[config.mk]
export PLATFORM = ihp-sg13g2
export DESIGN_NAME = sqrt_iter_ctrl_flat
export DESIGN_NICKNAME = d
export VERILOG_FILES = /design/src/rtl/sqrt_iter_ctrl_pkg.sv /design/src/rtl/sqrt_iter_ctrl_if.sv /design/src/rtl/sqrt_iter_ctrl_fp_halve.sv /design/src/rtl/sqrt_iter_ctrl.sv /design/src/flat_wrapper.sv
export SDC_FILE = /design/constraint.sdc
export NUM_CORES = 1
export LEC_CHECK = 0
export BUFFER_PORTS_ARGS = -buffer_cell sg13g2_buf_2
export CORE_UTILIZATION = 25
export CTS_CLUSTER_SIZE = 5
export DETAILED_ROUTE_END_ITERATION = 16
export PLACE_DENSITY_LB_ADDON = 0.12
export SYNTH_ARGS = -nofsm -noshare
export SYNTH_HDL_FRONTEND = slang
export SYNTH_HIERARCHICAL = 1
export SYNTH_SLANG_ARGS = --single-unit
[constraint.sdc]
create_clock -name clk -period 2.7 [get_ports clk]
set_input_delay 0.405 -clock clk [delete_from_list [all_inputs] [get_ports clk]]
set_output_delay 0.405 -clock clk [all_outputs]
set_load 0.005 [all_outputs]
[src/rtl/sqrt_iter_ctrl_pkg.sv]
// Shared types and IEEE-754 single-precision field constants for the square-root sequencer.
// Holds the FSM state enumeration plus the special result encodings used on the exception paths.
package sqrt_pkg;

    typedef enum logic [3:0] {
        S_IDLE,
        S_EST_WAIT,
        S_EST_CHK,
        S_DIV_REQ,
        S_DIV_WAIT,
        S_ADD_REQ,
        S_ADD_WAIT,
        S_HALVE,
        S_DONE
    } state_t;

    localparam int SIGN_BIT = 31;
    localparam int EXP_MSB  = 30;
    localparam int EXP_LSB  = 23;
    localparam int MAN_W    = 23;

    localparam logic [31:0] FP_QNAN = 32'h7FC0_0000;
    localparam logic [31:0] FP_ZERO = 32'h0000_0000;
    localparam logic [7:0]  EXP_INF = 8'hFF;

    // True for +0 and -0 alike.
    function automatic logic is_zero_mag(input logic [31:0] v);
        return (v[EXP_MSB:0] == '0);
    endfunction

endpackage

[src/rtl/sqrt_iter_ctrl_if.sv]
// Request side plus estimator/divider/adder handshakes of the square-root sequencer.
// master = sequencer, slave = surrounding datapath/requester; SQRT_EARLY_EXIT_EN adds iter_count.
interface sqrt_iter_ctrl_if #(
    parameter int ITER_W = 3
);
    logic        start;
    logic [31:0] in_value;
    logic        busy;
    logic        done;
    logic [31:0] result;
    logic        incorrect;
`ifdef SQRT_EARLY_EXIT_EN
    logic [ITER_W-1:0] iter_count;
`endif

    logic [31:0] est_value;
    logic [31:0] est_result;
    logic        est_incorrect;

    logic        div_start;
    logic [31:0] div_a;
    logic [31:0] div_b;
    logic        div_done;
    logic [31:0] div_q;

    logic        add_start;
    logic [31:0] add_a;
    logic [31:0] add_b;
    logic        add_done;
    logic [31:0] add_sum;

    modport master (
        input  start, in_value, est_result, est_incorrect,
               div_done, div_q, add_done, add_sum,
`ifdef SQRT_EARLY_EXIT_EN
        output iter_count,
`endif
        output busy, done, result, incorrect, est_value,
               div_start, div_a, div_b, add_start, add_a, add_b
    );

    modport slave (
        output start, in_value, est_result, est_incorrect,
               div_done, div_q, add_done, add_sum,
`ifdef SQRT_EARLY_EXIT_EN
        input  iter_count,
`endif
        input  busy, done, result, incorrect, est_value,
               div_start, div_a, div_b, add_start, add_a, add_b
    );

endinterface

[src/rtl/sqrt_iter_ctrl_fp_halve.sv]
// Divide a non-negative FP magnitude by two via exponent decrement; flush to +0, pass inf/NaN.
// Latency: combinational. Backpressure: none.
module fp_halve
    import sqrt_pkg::*;
(
    input  logic [EXP_MSB:0] mag_in,
    output logic [31:0]      half_out
);

    logic [7:0] exp_in;

    assign exp_in = mag_in[EXP_MSB:EXP_LSB];

    always_comb begin
        half_out = FP_ZERO;
        if (exp_in == EXP_INF) begin
            half_out = {1'b0, exp_in, mag_in[MAN_W-1:0]};
        end else if (exp_in > 8'd1) begin
            // Exponent 1 would land in the denormal range, so it flushes with 0.
            half_out = {1'b0, exp_in - 8'd1, mag_in[MAN_W-1:0]};
        end
    end

endmodule

[src/rtl/sqrt_iter_ctrl.sv]
// Square-root sequencer: seed from rough_estimate, then Heron iterations on shared FP div/add.
// Latency: 3 cycles on exception paths, 3 + ITERATIONS*(3+Ld+La) otherwise; start ignored unless IDLE.
// Optional SQRT_EARLY_EXIT_EN: stop once x stops changing and expose iter_count.
module sqrt_iter_ctrl
    import sqrt_pkg::*;
#(
    parameter int ITERATIONS = 3,
    parameter int ITER_W     = 3
) (
    input  logic             clk,
    input  logic             rst_n,
    sqrt_iter_ctrl_if.master bus
);

    state_t            state_q, state_d;
    logic [31:0]       a_q, a_d;
    logic [31:0]       x_q, x_d;
    logic [31:0]       q_q, q_d;
    logic [EXP_MSB:0]  s_q, s_d;
    logic [31:0]       res_q, res_d;
    logic              inc_q, inc_d;
    logic [ITER_W-1:0] cnt_q, cnt_d;

    logic [31:0]       x_half;
    logic [ITER_W-1:0] cnt_inc;
    logic              last_iter;
    logic              converged;

    logic busy_c, done_c, div_start_c, add_start_c;

    fp_halve u_fp_halve (
        .mag_in   (s_q),
        .half_out (x_half)
    );

    assign cnt_inc   = cnt_q + ITER_W'(1);
    assign last_iter = (cnt_inc == ITER_W'(ITERATIONS));

`ifdef SQRT_EARLY_EXIT_EN
    assign converged      = (x_half == x_q);
    assign bus.iter_count = cnt_q;
`else
    assign converged      = 1'b0;
`endif

    always_ff @(posedge clk or negedge rst_n) begin
        if (!rst_n) begin
            state_q <= S_IDLE;
            a_q     <= '0;
            x_q     <= '0;
            q_q     <= '0;
            s_q     <= '0;
            res_q   <= '0;
            inc_q   <= 1'b0;
            cnt_q   <= '0;
        end else begin
            state_q <= state_d;
            a_q     <= a_d;
            x_q     <= x_d;
            q_q     <= q_d;
            s_q     <= s_d;
            res_q   <= res_d;
            inc_q   <= inc_d;
            cnt_q   <= cnt_d;
        end
    end

    always_comb begin
        state_d     = state_q;
        a_d         = a_q;
        x_d         = x_q;
        q_d         = q_q;
        s_d         = s_q;
        res_d       = res_q;
        inc_d       = inc_q;
        cnt_d       = cnt_q;
        busy_c      = 1'b1;
        done_c      = 1'b0;
        div_start_c = 1'b0;
        add_start_c = 1'b0;

        unique case (state_q)
            S_IDLE: begin
                busy_c = 1'b0;
                if (bus.start) begin
                    a_d     = bus.in_value;
                    cnt_d   = '0;
                    state_d = S_EST_WAIT;
                end
            end
            S_EST_WAIT: state_d = S_EST_CHK;
            S_EST_CHK: begin
                // Estimator flags win over our own sign/zero screening.
                if (bus.est_incorrect) begin
                    res_d   = bus.est_result;
                    inc_d   = 1'b1;
                    state_d = S_DONE;
                end else if (a_q[SIGN_BIT] && !is_zero_mag(a_q)) begin
                    res_d   = FP_QNAN;
                    inc_d   = 1'b1;
                    state_d = S_DONE;
                end else if (is_zero_mag(a_q)) begin
                    res_d   = FP_ZERO;
                    inc_d   = 1'b0;
                    state_d = S_DONE;
                end else begin
                    x_d     = bus.est_result;
                    cnt_d   = '0;
                    state_d = S_DIV_REQ;
                end
            end
            S_DIV_REQ: begin
                div_start_c = 1'b1;
                state_d     = S_DIV_WAIT;
            end
            S_DIV_WAIT: begin
                if (bus.div_done) begin
                    q_d     = bus.div_q;
                    state_d = S_ADD_REQ;
                end
            end
            S_ADD_REQ: begin
                add_start_c = 1'b1;
                state_d     = S_ADD_WAIT;
            end
            S_ADD_WAIT: begin
                if (bus.add_done) begin
                    s_d     = bus.add_sum[EXP_MSB:0];
                    state_d = S_HALVE;
                end
            end
            S_HALVE: begin
                x_d   = x_half;
                cnt_d = cnt_inc;
                if (last_iter || converged) begin
                    res_d   = x_half;
                    inc_d   = 1'b0;
                    state_d = S_DONE;
                end else begin
                    state_d = S_DIV_REQ;
                end
            end
            S_DONE: begin
                busy_c  = 1'b0;
                done_c  = 1'b1;
                state_d = S_IDLE;
            end
            default: begin
                busy_c  = 1'b0;
                state_d = S_IDLE;
            end
        endcase
    end

    assign bus.busy      = busy_c;
    assign bus.done      = done_c;
    assign bus.result    = res_q;
    assign bus.incorrect = inc_q;
    assign bus.est_value = a_q;
    assign bus.div_start = div_start_c;
    assign bus.div_a     = a_q;
    assign bus.div_b     = x_q;
    assign bus.add_start = add_start_c;
    assign bus.add_a     = x_q;
    assign bus.add_b     = q_q;

endmodule

[src/flat_wrapper.sv]
// flat-port wrapper written by rule: the top's interface ports become plain ports
module sqrt_iter_ctrl_flat import sqrt_pkg::*;
#(
    parameter int ITERATIONS = 3,
    parameter int ITER_W     = 3
)
  (clk, rst_n, bus_start, bus_in_value, bus_est_result, bus_est_incorrect, bus_div_done, bus_div_q, bus_add_done, bus_add_sum, bus_busy, bus_done, bus_result, bus_incorrect, bus_est_value, bus_div_start, bus_div_a, bus_div_b, bus_add_start, bus_add_a, bus_add_b);
  sqrt_iter_ctrl_if #(.ITER_W(ITER_W)) bus_i ();
  input  logic clk;
  input  logic rst_n;
  input wire logic [$bits(bus_i.start)-1:0] bus_start;
  input wire logic [$bits(bus_i.in_value)-1:0] bus_in_value;
  input wire logic [$bits(bus_i.est_result)-1:0] bus_est_result;
  input wire logic [$bits(bus_i.est_incorrect)-1:0] bus_est_incorrect;
  input wire logic [$bits(bus_i.div_done)-1:0] bus_div_done;
  input wire logic [$bits(bus_i.div_q)-1:0] bus_div_q;
  input wire logic [$bits(bus_i.add_done)-1:0] bus_add_done;
  input wire logic [$bits(bus_i.add_sum)-1:0] bus_add_sum;
  output wire logic [$bits(bus_i.busy)-1:0] bus_busy;
  output wire logic [$bits(bus_i.done)-1:0] bus_done;
  output wire logic [$bits(bus_i.result)-1:0] bus_result;
  output wire logic [$bits(bus_i.incorrect)-1:0] bus_incorrect;
  output wire logic [$bits(bus_i.est_value)-1:0] bus_est_value;
  output wire logic [$bits(bus_i.div_start)-1:0] bus_div_start;
  output wire logic [$bits(bus_i.div_a)-1:0] bus_div_a;
  output wire logic [$bits(bus_i.div_b)-1:0] bus_div_b;
  output wire logic [$bits(bus_i.add_start)-1:0] bus_add_start;
  output wire logic [$bits(bus_i.add_a)-1:0] bus_add_a;
  output wire logic [$bits(bus_i.add_b)-1:0] bus_add_b;
  assign bus_i.start = bus_start;
  assign bus_i.in_value = bus_in_value;
  assign bus_i.est_result = bus_est_result;
  assign bus_i.est_incorrect = bus_est_incorrect;
  assign bus_i.div_done = bus_div_done;
  assign bus_i.div_q = bus_div_q;
  assign bus_i.add_done = bus_add_done;
  assign bus_i.add_sum = bus_add_sum;
  assign bus_busy = bus_i.busy;
  assign bus_done = bus_i.done;
  assign bus_result = bus_i.result;
  assign bus_incorrect = bus_i.incorrect;
  assign bus_est_value = bus_i.est_value;
  assign bus_div_start = bus_i.div_start;
  assign bus_div_a = bus_i.div_a;
  assign bus_div_b = bus_i.div_b;
  assign bus_add_start = bus_i.add_start;
  assign bus_add_a = bus_i.add_a;
  assign bus_add_b = bus_i.add_b;
  sqrt_iter_ctrl #(.ITERATIONS(ITERATIONS), .ITER_W(ITER_W)) u_core (.clk(clk), .rst_n(rst_n), .bus(bus_i));
endmodule
Word level (Yosys, flattened, before mapping)
Cells that the tools add are included.
{ "op_classes": {"n_mux": 33, "n_lt_le_gt_ge": 1, "reduce_logical": 14, "n_addsub": 2, "n_eq_ne": 18} }
{ "op_table": {"columns": ["operator", "n"], "rows": [
  ["2-to-1 mux 32 bit", 7],
  ["case mux 32 bit (2 select lines)", 2],
  ["2-to-1 mux 31 bit", 2],
  ["case mux 4 bit (8 select lines)", 1],
  ["zero test 31 bit", 1],
  ["2-to-1 mux 4 bit", 7],
  ["equality test 4 x 3 -> 1 bit (second input constant)", 4],
  ["2-to-1 mux 3 bit", 4],
  ["inequality test 2 bit (second input constant)", 6],
  ["case mux 3 bit (3 select lines)", 1],
  ["equality test 4 x 2 -> 1 bit (second input constant)", 2],
  ["equality test 8 bit (second input constant)", 1],
  ["greater-than comparator 8 x 1 -> 1 bit (second input constant)", 1],
  ["2-to-1 mux 1 bit", 8],
  ["subtractor 8 x 1 -> 8 bit (second input constant)", 1],
  ["OR reduction 7 bit", 1],
  ["AND reduction 2 bit", 3],
  ["AND reduction 3 bit", 2],
  ["AND reduction 5 bit", 1],
  ["equality test 4 x 1 -> 1 bit (second input constant)", 1],
  ["equality test 4 bit (second input constant)", 1],
  ["zero test 4 bit", 1],
  ["inequality test 4 x 2 -> 1 bit (second input constant)", 1],
  ["AND reduction 4 bit", 1],
  ["other kinds (8)", 8]
]} }
{ "word_totals": {"ff_bits": 167, "inputBits": 134, "output_inout_bits": 197, "elab_cells": 76} }

Longest topological paths before layout
Gate-level depths: netlist of run 1.
{ "depth": {"word_depth": 6, "depth_mapped": 10, "ltp_nobuf": 6} }

Cells and area by module
Netlist of run 1, hierarchy kept.
{ "modules_own_cells": {"columns": ["mod", "n_inst", "area_per_inst_um2", "cells_per_inst"], "rows": [
  ["sqrt_iter_ctrl", 1, 13725.5, 614],
  ["fp_halve", 1, 538.9, 51]
]} }

Least setup slack after synthesis of run 1
OpenSTA, ideal clock, no wires.
{ "synth_path": {"path_kind": "register to register", "startpoint": "reg u_core.a_q[24] (netlist: u_core/bus.div_a[24])", "endpoint": "reg u_core.res_q[10] (netlist: u_core/bus.result[10])", "t_required_ps": 2582, "synth_period_minus_slack_ps": 1290, "setup_time_ps": 118, "path_slack_ps": 1410, "n_path_buf": 2, "path_stages_with_launch": 8, "t_arrival_ps": 1172, "path_cell_list": "dfrbpq_1 -> nor4_2 -> nand4_1 -> o21ai_1 -> nand3_1 -> buf_4 -> buf_16 -> mux2_1"} }
{ "synth_via": {"elab_chain_len": 6} }
{ "synth_lines": {"columns": ["element", "line", "source"], "rows": [
  ["from (decl)", "sqrt_iter_ctrl.sv:16", "logic [31:0] a_q, a_d;"],
  ["from (signal assigned)", "sqrt_iter_ctrl.sv:49", "a_q <= '0;"],
  ["from (signal assigned)", "sqrt_iter_ctrl.sv:58", "a_q <= a_d;"],
  ["zero test 31 bit *", "sqrt_iter_ctrl_pkg.sv:28", "return (v[EXP_MSB:0] == '0);"],
  ["zero test 1 bit", "sqrt_iter_ctrl.sv:98", "end else if (a_q[SIGN_BIT] && !is_zero_mag(a_q)) begin"],
  ["logical AND 1 bit", "sqrt_iter_ctrl.sv:98", null],
  ["2-to-1 mux 32 bit", "sqrt_iter_ctrl.sv:98", null],
  ["2-to-1 mux 32 bit", "sqrt_iter_ctrl.sv:94", "if (bus.est_incorrect) begin"],
  ["case mux 32 bit (2 select lines)", "sqrt_iter_ctrl.sv:82", "unique case (state_q)"],
  ["to (signal assigned)", "sqrt_iter_ctrl.sv:62", "res_q <= res_d;"],
  ["to (decl)", "sqrt_iter_ctrl.sv:20", "logic [31:0] res_q, res_d;"]
]} }
Mark *: on every way between the ends. The rest lies on a longest branch, timed or not.
A chain may end at the register's enable or synchronous reset.

Worst setup path after layout of run 1
{ "layout_path": {"startpoint": "reg u_core.a_q[10] (netlist: u_core/bus.div_a[10])", "endpoint": "reg u_core.x_q[10] (netlist: u_core/bus.add_a[10])"} }
{ "layout_via": {"elab_chain_len": 5} }
{ "layout_lines": {"columns": ["element", "line", "source"], "rows": [
  ["zero test 31 bit *", "sqrt_iter_ctrl_pkg.sv:28", null],
  ["zero test 1 bit", "sqrt_iter_ctrl.sv:98", null],
  ["logical AND 1 bit", "sqrt_iter_ctrl.sv:98", null],
  ["inequality test 2 bit (no source line)", null, null],
  ["AND reduction 4 bit (no source line) *", null, null],
  ["to (signal assigned)", "sqrt_iter_ctrl.sv:50", "x_q <= '0;"],
  ["to (signal assigned)", "sqrt_iter_ctrl.sv:59", "x_q <= x_d;"],
  ["to (decl)", "sqrt_iter_ctrl.sv:17", "logic [31:0] x_q, x_d;"]
]} }
Marked as above.

==> out/summary.txt, run 1 <==
All-Layer GR Usage -> 6.48%
Tot Pwr -> 11100 uW
Critical Path End -> u_core/bus.add_a[10]
Metal4 wire len -> 135 microns
Worst R2R Path Depth -> 7
FF-to-FF Start -> u_core/bus.div_a[10]
Root Driver -> buf_8
violated checks -> fanout limit
layout cell share with drive strength beyond 1 -> 38.5%
Resized cells post-CTS -> 0
Max FO, Critical Path -> 8
TAP cells -> 0
Critical R2R Capture -> u_core/bus.add_a[10]
RePlAce Congestion -> 0.597
Top Ports -> 331
Max Cap Viol -> 0
vias in the first global route -> 6623
DR pass1 iterations -> 4
routed len/inst -> 36.9 microns
Setup Buffers After CTS -> 0
Lkg Pwr -> 2.47 uW
Post-Route WL -> 37600 microns
power per cell area -> 604 nW/um^2
initial core utilization -> 25.5%
number of diodes -> 0
Yosys top cell by area -> dfrbpq_1
hold path depth -> 2
synthesized area -> 14300 sq um
setup_tns -> 0 ps
final setup skew -> 7.60 ps
Final setup viols -> 0
Compound-Gate Fraction of Synth Area -> 5.12%
first-pass GRT wire length -> 54100 microns
critical path required time -> 2950 ps
Final Non-Filler Cells -> 1019
wl on Metal2 -> 18600 microns
Critical Path Start -> u_core/bus.div_a[10]
Yosys warning count -> 5
fmax -> 0.517 GHz
largest cells by area after synthesis -> dfrbpq_1 57%, mux2_1 22%, buf_1 4.4%, o21ai_1 3.8%, nand2_1 1.9%
global route overflow -> 0
Skew-Pair Late Insertion Delay -> 370 ps
core area -> 55900 sq um
DRT antenna net count -> 0
Final period util -> 71.7%
Tightest Pin Transition -> 372 ps
clock-pin slew of the registers on the worst-case setup and hold paths -> 30 ps
number of DRC markers in iteration 0 -> 188
hold_ws -> 219 ps
post-synthesis mux area share -> 21.6%
RSZ-0062 raised after global routing -> no
Tmin final -> 1930 ps
Sink Count -> 167
Die W -> 274 microns
synth unique cells -> 32
Hold Buf Count CTS -> 0
most frequent cells in the layout -> 333 x buf_2, 170 x mux2_1, 167 x dfrbpq_1
DRC violations left -> 0
slew margin rel. -> 85.2%
DP HPWL -> 30400 microns
CP Class -> register to register
Seq/Total Area, Yosys -> 57.4%
DR vias/cell -> 5.64
post-synthesis register bit count -> 167
CP Launch Type -> register
Final Hold Vio Count -> 0
most common cell after layout, fill and taps aside -> buf_2
Vias -> 5745
fin. max-slew vios -> 0
nets -> 1148
WL Metal3 -> 18900 microns
top cell type's share of synthesized area -> 57.4%
Data arrival, critical path -> 2190 ps
largest net degree at the start of global routing -> 17
chip height -> 274 microns
initial antenna violation count -> 0
Port-buffer cells -> 329
Post-Synthesis Cells -> 665
pins over their fanout limit -> 1
Layout Area Growth over Synthesis -> 28.8%
average size of a mapped cell -> 21.5 sq um
Synth Net Count -> 799
Clock Tree Buf Depth -> 3
xor and xnor area share after synthesis -> 0.509%
CTS buffer count -> 49
die area -> 75000 sq um
num rows -> 62
worst hold path type -> primary input to register
simple logic cell fraction of the synthesized area -> 7.71%
main combinational cell family by area after synthesis -> multiplexers
Post-Place Cells -> 963
CTS tree -> done
H-tree depth -> 5
R2R Setup Slk -> 770 ps
outcome -> finished with violations
type of destination of the critical path -> register
Worst VDD drop -> 0.00455 V
[metrics by stage]
step | setup WS [ps] | utilization (%) | area, sq um
after CTS | 644 | 32.9 | 18400
after detailed placement | 649 | 30.1 | 16800
final | 765 | 32.9 | 18400
after global routing | 472 | 32.9 | 18400
after global placement | 669 | 30.1 | 16800
after floorplan | 1410 | - | 14300
[critical path: stages (launching register included)]
cell and delay (ps):
dfrbpq_1 200, nor4_2 180, nand4_1 280, o21ai_1 320, nand2_1 330, buf_2 190
buf_2 160, mux2_1 150
[state kept, by name (all words and copies together) (netlist names)]
name,cells
u_core/s_q,31
u_core/bus.incorrect,1
u_core/bus.div_a,32
u_core/bus.add_b,32
u_core/bus.add_a,32
u_core/state_q,4
u_core/cnt_q,3
u_core/bus.result,32
[layer usage]
metal | track usage, % | vias up | share of wire, %
Metal5 | 0 | - | 0
Metal4 | 0 | 0 | 0.36
Metal3 | 11.6 | 21 | 50
Metal2 | 14.5 | 2660 | 49
Metal1 | - | 3064 | -
[area by class of cell]
type                    instances  area (sq um)
repair buffers                401          3510
flip-flops and latches        167          8180
clock buffers                  49          1500
multi-input cells             367          4990
fillers                      3649         37500
tie cells                       1          7.26
inverters                      27           147
clock inverters                 7          38.1
[cell usage after synthesis (all sizes together)]
| library cell | n |
|---|---|
| o21ai | 59 |
| mux2 | 170 |
| or3 | 3 |
| or4 | 3 |
| inv | 27 |
| nand2 | 39 |
| nor2 | 9 |
| nand4 | 5 |
| dfrbpq | 167 |
| a22oi | 11 |
| xnor2 | 1 |
| xor2 | 4 |
| a21oi | 7 |
| and2 | 28 |
| and3 | 3 |
| nor2b | 6 |
| nand2b | 3 |
| buf | 103 |
| and4 | 1 |
| nor3 | 2 |
| tielo | 1 |
| nor4 | 9 |
| nand3 | 3 |
| a21o | 1 |
[cells by family (layout without fill, tap and decap cells)]
logic type,Yosys count,after routing
other cells,1,1
flops,167,167
buf+inv,130,484
simple gates,114,114
xor+xnor,5,5
compound gates,78,78
mux,170,170
[power breakdown]
group	internal [uW]	switching (uW)	total, uW
sequential	4970	593	5560
clock	1770	860	2630
combinational	1770	1150	2920
total	8510	2600	11100
[worst min-delay path by stage]
| stage | from | slack, ps | to |
|---|---|---|---|
| 4_1_cts | bus_div_q[30] | 190 | u_core/bus.add_b[30] |
| 5_1_grt | bus_div_q[30] | 180 | u_core/bus.add_b[30] |
| 6_report | bus_add_sum[23] | 220 | u_core/s_q[23] |
| 2_1_floorplan | u_core/cnt_q[2] | 290 | u_core/cnt_q[2] |
| 3_5_place_dp | u_core/bus.incorrect | 300 | u_core/bus.incorrect |
| 3_3_place_gp | u_core/bus.incorrect | 300 | u_core/bus.incorrect |
(Power assumes the default switching activity.)
==> run 2: changes to the inputs <==
clock period = 1.7 ns   (was 2.7 ns; I/O delays follow)
==> run 2 against run 1 <==
The run still ends with fanout limit unresolved; setup slack worse by 610 ps; design area increased by 1.6%; non-clock buffer count rose by 22; clock skew about the same; combinational power increased by 63%; wire length up 1.9%; flip-flop and latch count is the same; die area unchanged; largest cell class unchanged; largest power group unchanged.
==> out/summary.txt, run 2 (synthesis results as in run 1) <==
type of destination of the critical path -> register
TAP cells -> 0
hold path depth -> 2
vias in the first global route -> 6788
DR pass1 iterations -> 4
nets -> 1170
DR vias/cell -> 5.61
Hold Path Sink -> u_core/s_q[23]
hold_ws -> 69.3 ps
Critical R2R Capture -> u_core/bus.add_a[7]
crit path buf inv count -> 3
chip height -> 274 microns
most common cell after layout, fill and taps aside -> buf_2
Root Driver -> buf_8
final core occ -> 33.4%
FF-to-FF Start -> u_core/bus.div_a[13]
Resized cells post-CTS -> 0
Layout Area Growth over Synthesis -> 30.9%
routed len/inst -> 36.8 microns
num rows -> 62
CP Launch Type -> register
final setup skew -> 7.93 ps
outcome -> finished with violations
setup_tns -> 0 ps
Vias -> 5839
CTS tree -> done
Port-buffer cells -> 329
R2R Setup Slk -> 160 ps
Max Cap Viol -> 0
power per cell area -> 951 nW/um^2
delay-heaviest family, CP -> simple AND/OR/NAND/NOR gates
Worst R2R Path Depth -> 8
Hold Buf Count CTS -> 0
Max FO, Critical Path -> 8
Die W -> 274 microns
die area -> 75000 sq um
Top Ports -> 331
clock-pin slew of the registers on the worst-case setup and hold paths -> 30 ps
DP HPWL -> 30800 microns
critical path required time -> 1950 ps
Lkg Pwr -> 2.46 uW
Post-Route WL -> 38300 microns
Sink Count -> 167
Skew-Pair Late Insertion Delay -> 370 ps
number of diodes -> 0
Largest stage delay, worst path -> 210 ps
Tmin final -> 1540 ps
CP cell instances -> nor4_2 > nand4_1 > o21ai_1 > buf_1 > nand2_1 > buf_4 > buf_2 > mux2_1
first-pass GRT wire length -> 55800 microns
Final Hold Vio Count -> 0
Tot Pwr -> 17700 uW
All-Layer GR Usage -> 6.67%
layout cell share with drive strength beyond 1 -> 40.0%
RePlAce Congestion -> 0.594
Slowest-stage cell, CP -> nor4_2
CP Class -> register to register
Worst VDD drop -> 0.0128 V
fmax -> 0.647 GHz
DRT antenna net count -> 0
initial core utilization -> 25.5%
core area -> 55900 sq um
initial antenna violation count -> 0
worst hold path type -> primary input to register
DRC violations left -> 0
Final period util -> 90.9%
RSZ-0062 raised after global routing -> no
Tightest Pin Transition -> 419 ps
Data arrival, critical path -> 1800 ps
most frequent cells in the layout -> 346 x buf_2, 170 x mux2_1, 167 x dfrbpq_1
violated checks -> fanout limit
slew margin rel. -> 83.3%
Final setup viols -> 0
design area -> 18700 sq um
pins over their fanout limit -> 1
CTS buffer count -> 49
Hold Crit Start -> bus_add_sum[23]
number of DRC markers in iteration 0 -> 210
fin. max-slew vios -> 0
dpl cell area -> 17100 sq um
largest net degree at the start of global routing -> 17
H-tree depth -> 5
global route overflow -> 0
Clock Tree Buf Depth -> 3
==> run 2: changes by cell type in the layout (fill, tap and decap cells not counted) <==
cell   delta
buf_2    +13
buf_1     -2
buf_4     +8
buf_8     +3
==> run 2: layout make-up <==
type                            count  area (sq um)
Fill cell                        3621         37200
Sequential cell                   167          8180
Multi-Input combinational cell    367          4990
Timing Repair Buffer              423          3800
Clock buffer                       49          1500
Inverter                           27           147
Clock inverter                      7          38.1
Tie cell                            1          7.26
==> run 2: timing repair <==
item	CTS	global route
setup buffers	0	2
endpoints found under the hold margin	0	0
setup endpoints to repair	0	58
==> run 2: worst max path at each step <==
stage                                    start                     to  slack (ps)  depth (start not counted)
after floorplan           u_core/bus.div_a[24]  u_core/bus.result[10]         410                          7
after global placement    u_core/bus.div_a[10]    u_core/bus.add_a[6]          60                          8
after detailed placement   u_core/bus.div_a[4]    u_core/bus.add_a[7]          50                          8
after CTS                  u_core/bus.div_a[4]    u_core/bus.add_a[9]          40                          8
after global routing       u_core/bus.div_a[3]   u_core/bus.result[2]           2                          7
final                     u_core/bus.div_a[13]    u_core/bus.add_a[7]         160                          8
==> run 2: metrics by stage <==
step | worst slack, ps | std cells
floorplan | 410 | 665
CTS | 40.2 | 1039
detailed placement | 49.7 | 983
global placement | 57.5 | 983
finish | 155 | 1041
global route | 2.07 | 1041
==> run 2: routing by layer <==
layer | track usage (%) | up-vias | wire length (microns)
Metal5 | 0 | - | 0
Metal1 | - | 3102 | -
Metal2 | 14.5 | 2727 | 18600
Metal3 | 12.3 | 10 | 19700
Metal4 | 0 | 0 | 22
==> run 2: power by group <==
part	total [uW]	switching (uW)	internal (uW)
clock	4180	1370	2800
sequential	8820	929	7890
combinational	4750	1860	2890
total	17700	4160	13600
==> run 3: changes to the inputs <==
RECOVER_POWER = 25   (was not set)
==> run 3 against run 2 <==
The run still ends with fanout limit unresolved; via count is essentially flat; flip-flop and latch count is the same; design area shrank 0.20%; first-iteration DRC count grew 1.4%; setup slack is essentially flat; combinational power is essentially flat; non-clock buffer count is the same; total power is essentially flat; largest cell class unchanged; highest routed layer unchanged.
==> out/summary.txt, run 3 (synthesis results as in run 1) <==
first-pass GRT wire length -> 55800 microns
Top Ports -> 331
pins over their fanout limit -> 1
Largest stage delay, worst path -> 220 ps
core area -> 55900 sq um
Data arrival, critical path -> 1800 ps
TAP cells -> 0
setup_tns -> 0 ps
largest net degree at the start of global routing -> 17
routed len/inst -> 36.8 microns
critical path required time -> 1950 ps
CP cell instances -> nor4_2 > nand4_1 > o21ai_1 > buf_1 > nand2_1 > buf_4 > buf_2 > mux2_1
DRT antenna net count -> 0
register area -> 8180 sq um
Final setup viols -> 0
Skew-Pair Late Insertion Delay -> 370 ps
hold_ws -> 69.2 ps
Die W -> 274 microns
type of destination of the critical path -> register
DP HPWL -> 30800 microns
Resized cells post-CTS -> 0
Final period util -> 90.9%
internal power -> 13600 uW
CTS tree -> done
DRC violations left -> 0
Final Hold Vio Count -> 0
worst hold path type -> primary input to register
DR vias/cell -> 5.61
number of diodes -> 0
Sw Share -> 23.5%
design area -> 18600 sq um
vias in the first global route -> 6788
clock share of power -> 23.5%
DR pass1 iterations -> 4
initial core utilization -> 25.5%
initial antenna violation count -> 0
CP Class -> register to register
final setup skew -> 8.04 ps
Root Driver -> buf_8
clock-pin slew of the registers on the worst-case setup and hold paths -> 30 ps
slew margin rel. -> 83.3%
fill count -> 3623
Clock Tree Buf Depth -> 3
CP Launch Type -> register
num rows -> 62
Max FO, Critical Path -> 8
CTS buffer count -> 49
Metal3 GRT Util -> 12.3%
All-Layer GR Usage -> 6.67%
most frequent cells in the layout -> 342 x buf_2, 170 x mux2_1, 167 x dfrbpq_1
fin. max-slew vios -> 0
GR peak layer -> Metal2
Max Cap Viol -> 0
outcome -> finished with violations
Net Switching -> 4160 uW
Tmin final -> 1540 ps
die area -> 75000 sq um
most common cell after layout, fill and taps aside -> buf_2
dpl cell area -> 17100 sq um
fmax -> 0.647 GHz
RePlAce Congestion -> 0.594
Layout Area Growth over Synthesis -> 30.6%
global route overflow -> 0
GR Util Metal2 -> 14.5%
nets -> 1170
RSZ-0062 raised after global routing -> no
H-tree depth -> 5
Tot Pwr -> 17700 uW
Vias -> 5835
area occupied by multi-input gates -> 4990 sq um
Worst VDD drop -> 0.0101 V
Slowest-stage cell, CP -> nor4_2
Port-buffer cells -> 329
Sink Count -> 167
Post-Route WL -> 38300 microns
Lkg Pwr -> 2.46 uW
layout cell share with drive strength beyond 1 -> 39.3%
part of the power in combinational logic -> 26.7%
Reg power frac -> 49.7%
Tightest Pin Transition -> 419 ps
chip height -> 274 microns
GRT Metal4 Usage -> 0%
number of DRC markers in iteration 0 -> 213
power per cell area -> 952 nW/um^2
violated checks -> fanout limit
run 3: cell types whose count changed in the layout (fill, tap and decap cells not counted):
cell   previous run  this run
buf_1            66        73
buf_2           346       342
buf_4             8         6
buf_8            36        35
run 3: path summary, 6_finish.rpt:
kind                                            from                    to  slack [ps]  cells past startpoint
worst max register to register  u_core/bus.div_a[13]   u_core/bus.add_a[7]         160                      8
min in group asynchronous                      rst_n  u_core/bus.add_a[10]         510                      2
worst min register to register        u_core/s_q[13]        u_core/s_q[13]         310                      1
worst max-delay path            u_core/bus.div_a[13]   u_core/bus.add_a[7]         160                      8
max in group asynchronous                      rst_n         u_core/s_q[0]         650                      4
worst min-delay path                 bus_add_sum[23]        u_core/s_q[23]          70                      2
run 3: cell type report:
type / instances / area share (%)
Clock buffer: 49 / 8.07
Inverter: 27 / 0.789
Tie cell: 1 / 0.0390
Timing Repair Buffer: 423 / 20.2
Multi-Input combinational cell: 367 / 26.8
Sequential cell: 167 / 43.9
Clock inverter: 7 / 0.204
run 3: metal layers:
metal	wire length, microns	share of wire [%]
Metal2	18500	48
Metal3	19800	52
Metal4	44	0.11
Metal5	0	0
run 3: what timing repair did:
action / 4_1_cts / 5_1_grt
setup buffers: 0 / 2
hold buffers: 0 / 0
setup endpoints to repair: 0 / 58
run 3: power by group through the flow:
stage	sequential, uW	combinational, uW	clock, uW
detailed placement	8910	4850	0
global route	9050	5230	4480
CTS	8870	4870	4290
floorplan	8610	2840	0
finish	8820	4740	4180
global placement	8900	4900	0
run 3: metrics by stage:
step	setup slack [ps]	std cells	utilization [%]
5_1_grt	2.07	1041	33.3
2_1_floorplan	410	665	-
4_1_cts	40.2	1039	33.4
3_3_place_gp	57.5	983	30.6
3_5_place_dp	49.7	983	30.6
6_report	155	1041	33.3
run 3: worst max-delay path: cells and delay by family (launching register included):
kind	cells	cell delay, ps
AO/OA/AOI/OAI	1	170
buffers and inverters	3	410
flip-flops	1	200
multiplexers	1	160
AND/OR/NAND/NOR	3	490
